File: config.mk
export PLATFORM = ihp-sg13g2
export DESIGN_NAME = ieee_normalize_pack
export DESIGN_NICKNAME = d
export VERILOG_FILES = /design/src/rtl/ieee_normalize_pack.sv
export SDC_FILE = /design/constraint.sdc
export NUM_CORES = 1
export LEC_CHECK = 0
export CAP_MARGIN = 20
export CORE_ASPECT_RATIO = 1.75
export CORE_MARGIN = 24
export CORE_UTILIZATION = 30
export CTS_CLUSTER_DIAMETER = 60
export DETAILED_ROUTE_END_ITERATION = 10
export DONT_BUFFER_PORTS = 1
export HOLD_SLACK_MARGIN = 0.06
export PLACE_DENSITY = 0.53
export SLEW_MARGIN = 10
export SYNTH_ARGS = -nofsm -noshare
export SYNTH_HDL_FRONTEND = slang
export SYNTH_SLANG_ARGS = --single-unit
File: constraint.sdc
create_clock -name clock_in -period 1.35 [get_ports clock_in]
set_input_delay 0.2025 -clock clock_in [delete_from_list [all_inputs] [get_ports clock_in]]
set_output_delay 0.2025 -clock clock_in [all_outputs]
set_load 0.01 [all_outputs]
File: src/rtl/ieee_normalize_pack.sv
// ieee_normalize_pack: last stage of the binary32 adder. Serially normalizes the
// unnormalized sum, one bit per cycle. It then rounds, handles zero, overflow and
// underflow, and hands the packed word out through a valid/ready pair.
// Optional feature macro IEEE_NORM_RNE_EN: round to nearest, ties to even.
// Without it the block truncates (rounds toward zero).
module ieee_normalize_pack (
  input  logic        clock_in,
  input  logic        reset_n,
  input  logic        in_valid,
  output logic        in_ready,
  input  logic        sign_in,
  input  logic [7:0]  exp_in,
  input  logic [27:0] mant_in,
  output logic        out_valid,
  input  logic        out_ready,
  output logic [31:0] outputC
);

  typedef enum logic [1:0] {IDLE, SHIFT, ROUND, DONE} stateT;

  stateT       state;
  logic        signReg;
  logic [8:0]  expReg;
  logic [27:0] mantReg;
  logic        zeroMark;

  logic        roundUp;
  logic [24:0] roundSum;
  logic [22:0] fracRounded;
  logic [8:0]  expRounded;
  logic        noHidden;

  // A new record can only be taken while nothing is in flight
  assign in_ready = (state == IDLE);

  // Round the normalized mantissa and fold a rounding carry back into the exponent
  always_comb begin
    roundUp = 1'b0;
`ifdef IEEE_NORM_RNE_EN
    roundUp = mantReg[2] & (mantReg[1] | mantReg[0] | mantReg[3]);
`endif
    roundSum    = {1'b0, mantReg[26:3]} + {24'd0, roundUp};
    fracRounded = roundSum[22:0];
    expRounded  = expReg;
    if (roundSum[24]) begin
      fracRounded = 23'd0;
      expRounded  = expReg + 9'd1;
    end
    noHidden = ~(roundSum[24] | roundSum[23]);
  end

  // Control FSM: load, shift toward the hidden bit, round/pack, then hold until taken
  always_ff @(posedge clock_in or negedge reset_n) begin
    if (!reset_n) begin
      state     <= IDLE;
      signReg   <= 1'b0;
      expReg    <= 9'd0;
      mantReg   <= 28'd0;
      zeroMark  <= 1'b0;
      out_valid <= 1'b0;
      outputC   <= 32'd0;
    end else begin
      case (state)
        IDLE: begin
          if (in_valid) begin
            signReg  <= sign_in;
            expReg   <= {1'b0, exp_in};
            mantReg  <= mant_in;
            zeroMark <= 1'b0;
            state    <= SHIFT;
          end
        end
        SHIFT: begin
          if (mantReg == 28'd0) begin
            zeroMark <= 1'b1;
            state    <= ROUND;
          end else if (expReg == 9'd0) begin
            zeroMark <= 1'b1;
            state    <= ROUND;
          end else if (mantReg[27]) begin
            mantReg <= {1'b0, mantReg[27:2], mantReg[1] | mantReg[0]};
            expReg  <= expReg + 9'd1;
            state   <= ROUND;
          end else if (mantReg[26]) begin
            state <= ROUND;
          end else if (expReg == 9'd1) begin
            zeroMark <= 1'b1;
            state    <= ROUND;
          end else begin
            mantReg <= {mantReg[26:0], 1'b0};
            expReg  <= expReg - 9'd1;
          end
        end
        ROUND: begin
          if (expRounded >= 9'd255) begin
            outputC <= {signReg, 8'hFF, 23'h0};
          end else if (zeroMark | noHidden) begin
            outputC <= 32'h0000_0000;
          end else begin
            outputC <= {signReg, expRounded[7:0], fracRounded};
          end
          out_valid <= 1'b1;
          state     <= DONE;
        end
        DONE: begin
          if (out_ready) begin
            out_valid <= 1'b0;
            state     <= IDLE;
          end
        end
        default: state <= IDLE;
      endcase
    end
  end

endmodule
==> flow_summary_export.csv, run 1 <==
group,metric,value,unit
floorplan,start_util,30.9,%
global_routing,grt_start_max_net_pins,75,
layout,syn_to_final_growth,22.3,%
floorplan,placementRows,52,
global_routing,gr-total-overflow,0,
critical_path,critPathKind,"reg2reg",
floorplan,die-area,0.0410,sq mm
layout,antennaDiodeCount,0,
critical_path,required,1.51,ns
layout,drive_gt1_share,13.3,%
route,first_pass_iters,4,
layout,final_nets,571,
clock_tree,cts_root_buf,"buf_8",
sta,layout_min_cycle_time,1.40,ns
placement,io_buffers,0,
sta,drv_slew,0,
route,drt_wl_total,17000,um
logic_synthesis,ys_warn_count,1,
sta,timing.fmax,0.714,GHz
floorplan,die-height,251,um
layout,finish.utilization,37.8,%
pwr,p_sw_share,29.7,%
clock_tree,ctsHtreeMaxLevel,4,
pwr,combPwrFrac,33.7,%
job,maxCapViolations,0,
pwr,power_frac_seq,43.1,%
floorplan,num_tap_cells,0,
clock_tree,cts_made_buffers,17,
route,route.antenna.remaining_nets,0,
floorplan,pin_count,75,
logic_synthesis,synth-seq-cells,74,
placement,dp_hpwl,13400,um
logic_synthesis,yosysUniqueCellTypes,30,
global_routing,grt_antenna_before_repair,0,
clock_tree,clock-sinks,74,
sta,tightest_slew,0.220,ns
sta,fin_tns_setup,-0.640,ns
global_routing,grt_pass1_vias,3572,
clock_tree,clock_path_buffers,2,
logic_synthesis,avgSynthCellArea,16.2,sq um
sta,fin_skew,0.0120,ns
pwr,peakVddDrop,16.4,mV
logic_synthesis,ys_seq_area_share,51.5,%
route,drc,0,
pwr,power_switching,3.26,mW
sta,post-route-period-util,104,%
clock_tree,clk_pin_slew,0.03,ns
run_status,violations,"max-fanout violations, negative setup slack",
critical_path,end_kind,"register",
pwr,clock_power_share,23.1,%
route,routedWlPerCell,31.9,um
clock_tree,cts_tree,"done",
global_routing,grt_pass1_wl,25800,um
pwr,power_density,1270,mW/mm^2
clock_tree,clk_latency,0.30,ns
logic_synthesis,syn-num-nets,474,
critical_path,critical_path.startpoint_type,"register",
logic_synthesis,netlist_instances,433,
critical_path,cp_data_arrival_time,1.56,ns
pwr,internal_power,7.70,mW
route,via_per_inst,6.66,
sta,setup_ws,-0.0504,ns
route,drt_first_iter_violations,159,
sta,rsz0062_at_grt,"true",
pwr,leakage,929,nW
critical_path,crit_fanout,8,
sta,drv_fanout,1,
sta,hold_violations,0,
placement,pre_cts_ws,-0.0677,ns
floorplan,core-area,0.0227,sq mm
global_routing,grt_util_all_layers,5.80,%
critical_path,reg2reg_slack,-0.05,ns
logic_synthesis,syn-cell-area,0.00704,sq mm
sta,maxSlewHeadroom,91.2,%
route,num_vias,3555,
run_status,outcome,"finished with violations",
worst_hold_path,hp-class,"in2async",
floorplan,dieWidth,164,um
sta,finalSetupViolCount,23,
placement,gp_congestion,0.499,
layer usage:
layer | vias up | wire length, um | global-route usage (%)
Metal5 | - | 0 | 0
Metal4 | 0 | 405 | 0.0110
Metal3 | 79 | 7300 | 8.57
Metal2 | 1688 | 9340 | 15.3
Metal1 | 1788 | - | -
cells in the final DEF, fill, tap and decap left out, types with 13 or more instances in the layout:
cell	netlist	routed
nor3_1	27	27
nand2_1	62	53
inv_1	48	53
o21ai_1	69	69
dfrbpq_1	74	71
buf_1	19	77
buf_16	3	18
a22oi_1	23	23
a221oi_1	26	26
nor2_1	16	16
buf_2	3	13
sequential cells by signal (all words and copies together) (netlist names):
name / flops
out_valid: 1
expReg: 9
signReg: 1
mantReg: 28
zeroMark: 1
outputC: 32
state: 2
stage by stage:
stage,hold slack (ns),std cells,cell area [sq um],power [mW]
final,0.0226,534,8600,11.0
after global routing,0.0619,534,8600,11.6
after CTS,0.0712,528,8490,10.9
after detailed placement,0.296,500,7550,8.17
after global placement,0.285,500,7550,8.11
after floorplan,0.270,433,7040,6.93
cell usage after synthesis, drive strengths merged:
cell,n,share of area [%]
or3,1,0.18
buf,31,6.0
a21oi,2,0.26
a21o,3,0.54
nand2b,4,0.52
nand4,1,0.15
o21ai,69,8.9
a221oi,26,5.4
nor4,14,2.6
and3,4,0.72
xnor2,1,0.21
inv,48,3.7
or2,5,0.72
and2,8,1.0
mux2,2,0.52
nand2,62,6.4
nand3b,4,0.72
a22oi,23,3.5
nor2,16,1.7
nand3,5,0.64
dfrbpq,74,52
and4,2,0.41
nor2b,1,0.13
nor3,27,3.5
cells by family (layout without fill, tap and decap cells):
| family | Yosys count | in the layout | share of synthesized area [%] |
|---|---|---|---|
| AOI/OAI and AO/OA | 123 | 123 | 18.6 |
| xor gates and xnor gates | 1 | 1 | 0.206 |
| buffers and inverters | 79 | 180 | 9.75 |
| DFF | 74 | 74 | 51.5 |
| muxes | 2 | 2 | 0.516 |
| and+or+nand+nor | 154 | 154 | 19.4 |
power by group through the flow:
stage	Combinational [mW]	Sequential, mW	Clock (mW)
after floorplan	2.23	4.70	0
after global placement	3.36	4.75	0
after detailed placement	3.41	4.76	0
after CTS	3.56	4.75	2.58
after global routing	4.10	4.83	2.68
final	3.70	4.72	2.54
critical path: stages, from the launching register on:
cell	delay [ns]
dfrbpq_1	0.18
nor4_2	0.13
buf_2	0.11
and4_1	0.17
a221oi_1	0.10
o21ai_1	0.14
buf_2	0.14
buf_8	0.11
buf_8	0.08
nand2_2	0.04
o21ai_1	0.05
final cells by class:
| type | count | area, sq um |
|---|---|---|
| clock buffer | 17 | 749 |
| timing repair buffer | 109 | 1120 |
| multi-input combinational | 280 | 2810 |
| sequential | 74 | 3630 |
| fill | 1477 | 14100 |
| clock inverter | 6 | 32.7 |
| inverter | 48 | 263 |
path summary, 6_finish.rpt:
check                       startpoint  cells after the start     endpoint
setup / recovery           mantReg[22]                     10   mantReg[9]
hold / removal                 reset_n                      0  outputC[20]
setup reg to reg           mantReg[22]                     10   mantReg[9]
hold reg to reg            mantReg[25]                      2  mantReg[25]
max in group asynchronous      reset_n                      0     state[0]
min in group clock_in        exp_in[7]                      2    expReg[7]
what timing repair did:
item	CTS	global route
hold buffers	3	1
setup buffers	2	5
hold endpoints to repair	3	1
gates resized for setup	14	19
setup endpoints to repair	35	49
pin swaps	1	10
(Power assumes the default switching activity.)
==> run 2: changes to the inputs <==
--- a/config.mk
+++ b/config.mk
@@ -5,6 +5,7 @@
 export SDC_FILE = /design/constraint.sdc
 export NUM_CORES = 1
 export LEC_CHECK = 0
+export ABC_AREA = 1
 export CAP_MARGIN = 20
 export CORE_ASPECT_RATIO = 1.75
 export CORE_MARGIN = 24
@@ -13,7 +14,8 @@
 export DETAILED_ROUTE_END_ITERATION = 10
 export DONT_BUFFER_PORTS = 1
 export HOLD_SLACK_MARGIN = 0.06
-export PLACE_DENSITY = 0.53
+export MAX_ROUTING_LAYER = Metal4
+export PLACE_DENSITY = 0.52
 export SLEW_MARGIN = 10
 export SYNTH_ARGS = -nofsm -noshare
 export SYNTH_HDL_FRONTEND = slang
==> flow_summary_export.csv, run 2 <==
group,metric,value,unit
placement,dp_hpwl,14600,um
global_routing,gr-total-overflow,0,
sta,tightest_slew,0.196,ns
logic_synthesis,synth-seq-cells,74,
logic_synthesis,avgSynthCellArea,15.0,sq um
job,maxCapViolations,0,
sta,layout_min_cycle_time,1.23,ns
logic_synthesis,ys_warn_count,1,
critical_path,cp_data_arrival_time,1.41,ns
logic_synthesis,netlist_instances,540,
logic_synthesis,synth_ff_type,"dfrbpq_1",
global_routing,grt_util_all_layers,7.82,%
floorplan,core-area,0.0263,sq mm
floorplan,die-height,266,um
floorplan,start_util,30.8,%
route,drt_first_iter_violations,239,
pwr,peakVddDrop,19.0,mV
clock_tree,clk_pin_slew,0.03,ns
floorplan,num_tap_cells,0,
logic_synthesis,synth_area_leaders,"dfrbpq_1, nand2_2, nand2_1, o21ai_1, a22oi_1",
global_routing,grt_antenna_before_repair,0,
logic_synthesis,synth_most_common_cell,"nand2_1",
sta,maxSlewHeadroom,92.2,%
logic_synthesis,yosysUniqueCellTypes,27,
route,first_pass_iters,4,
placement,io_buffers,0,
clock_tree,clock-sinks,74,
floorplan,pin_count,75,
placement,gp_congestion,0.616,
sta,finalSetupViolCount,0,
worst_hold_path,hp-class,"in2async",
clock_tree,cts_made_buffers,17,
layout,final_nets,659,
route,num_vias,3722,
sta,drv_fanout,1,
layout,largest_reg_flops,32,
clock_tree,clk_latency,0.30,ns
sta,fin_skew,0.00561,ns
clock_tree,cts_root_buf,"buf_8",
pwr,power_density,1310,mW/mm^2
logic_synthesis,syn-num-nets,581,
layout,mostFrequentLayoutCells,"nand2_1, nand2_2, dfrbpq_1",
run_status,violations,"max-fanout violations",
route,routedWlPerCell,29.8,um
sta,post-route-period-util,91.2,%
logic_synthesis,ys_seq_area_share,44.7,%
critical_path,crit_fanout,6,
logic_synthesis,synth_top_area_share,44.7,%
critical_path,required,1.53,ns
layout,antennaDiodeCount,0,
sta,rsz0062_at_grt,"true",
pwr,total_power,12.1,mW
critical_path,critPathKind,"reg2reg",
floorplan,placementRows,56,
pwr,leakage,1120,nW
clock_tree,clock_path_buffers,2,
global_routing,grt_start_max_net_pins,75,
sta,hold_violations,0,
floorplan,dieWidth,172,um
route,drt_wl_total,18500,um
layout,syn_to_final_growth,13.3,%
floorplan,die-area,0.0458,sq mm
run_status,outcome,"finished with violations",
logic_synthesis,synth_common_cells,"nand2_1, nand2_2, dfrbpq_1, o21ai_1, inv_1",
critical_path,critical_path.startpoint_type,"register",
sta,drv_slew,0,
logic_synthesis,netlist.top_cell.by_area,"dfrbpq_1",
route,route.antenna.remaining_nets,0,
sta,timing.fmax,0.812,GHz
route,drc,0,
global_routing,grt_pass1_vias,3818,
sta,fin_tns_setup,0,ns
clock_tree,ctsHtreeMaxLevel,4,
critical_path,end_kind,"register",
logic_synthesis,syn-cell-area,0.00812,sq mm
layout,mostFrequentLayoutCell,"nand2_1",
layout,top_regs,"outputC: 32 flops, mantReg: 28 flops, expReg: 9 flops",
route,via_per_inst,5.98,
layout,top_register,"outputC",
clock_tree,cts_tree,"done",
global_routing,grt_pass1_wl,27900,um
layout,drive_gt1_share,25.9,%
[run 2: kinds of logic after synthesis]
kind of cell / after synthesis / share of synthesized area (%)
mux: 1 / 0.224
simple gates: 283 / 31.2
compound gates: 97 / 11.6
flops: 74 / 44.7
buf+inv: 83 / 11.9
xor+xnor: 2 / 0.358
[run 2: metal layers]
| metal | GRT usage [%] | routed length [um] | vias to the layer above |
|---|---|---|---|
| Metal5 | - | 0 | - |
| Metal4 | 0 | 530 | 0 |
| Metal3 | 7.79 | 7250 | 69 |
| Metal2 | 15.7 | 10700 | 1697 |
| Metal1 | - | - | 1956 |
[run 2: worst paths after layout]
path	cells past startpoint	startpoint	to	slack (ns)
max	10	expReg[6]	mantReg[8]	0.12
min reg2reg	2	zeroMark	zeroMark	0.30
max reg2reg	10	expReg[6]	mantReg[8]	0.12
min	0	reset_n	mantReg[5]	0.03
max in group asynchronous	0	reset_n	mantReg[22]	1.26
min in group clock_in	4	exp_in[3]	expReg[3]	0.10
[run 2: per-stage QoR]
stage | setup WS, ns | hold slack, ns | cell area [sq um] | std cells | util (%)
after global placement | 0.0584 | 0.283 | 8260 | 591 | 31.4
after floorplan | 0.221 | 0.272 | 8120 | 540 | -
final | 0.119 | 0.0269 | 9200 | 622 | 35.0
after detailed placement | 0.0121 | 0.291 | 8260 | 591 | 31.4
after global routing | 0.000428 | 0.0777 | 9200 | 622 | 35.0
after CTS | 0.0124 | 0.0737 | 9110 | 618 | 34.6
[run 2: power breakdown]
part | internal (mW) | total (mW) | switching (mW)
Clock | 1.78 | 2.56 | 0.774
Combinational | 1.96 | 4.71 | 2.76
Sequential | 4.33 | 4.79 | 0.465
Total | 8.07 | 12.1 | 4.00
[run 2: what timing repair did]
action | in CTS | in global routing
setup endpoints to repair | 0 | 47
setup buffers | 0 | 4
gates resized for setup | 0 | 14
endpoints found under the hold margin | 4 | 0
hold buffers | 4 | 0
[run 2: area by class of cell]
cell class	instances	area, sq um
Clock buffer	17	749
Multi-Input combinational cell	383	3530
Fill cell	1744	17100
Sequential cell	74	3630
Timing Repair Buffer	91	976
Inverter	51	285
Clock inverter	6	32.7
[run 2: worst max-delay path: stages (launching register included)]
cell and delay [ns]:
dfrbpq_1 0.17, inv_1 0.07, nand3_1 0.11, nor2_2 0.12
nand2_2 0.08, nand2_1 0.04, nand3_1 0.10, nand2_2 0.15
buf_4 0.17, nand2_2 0.06, nand2_2 0.03
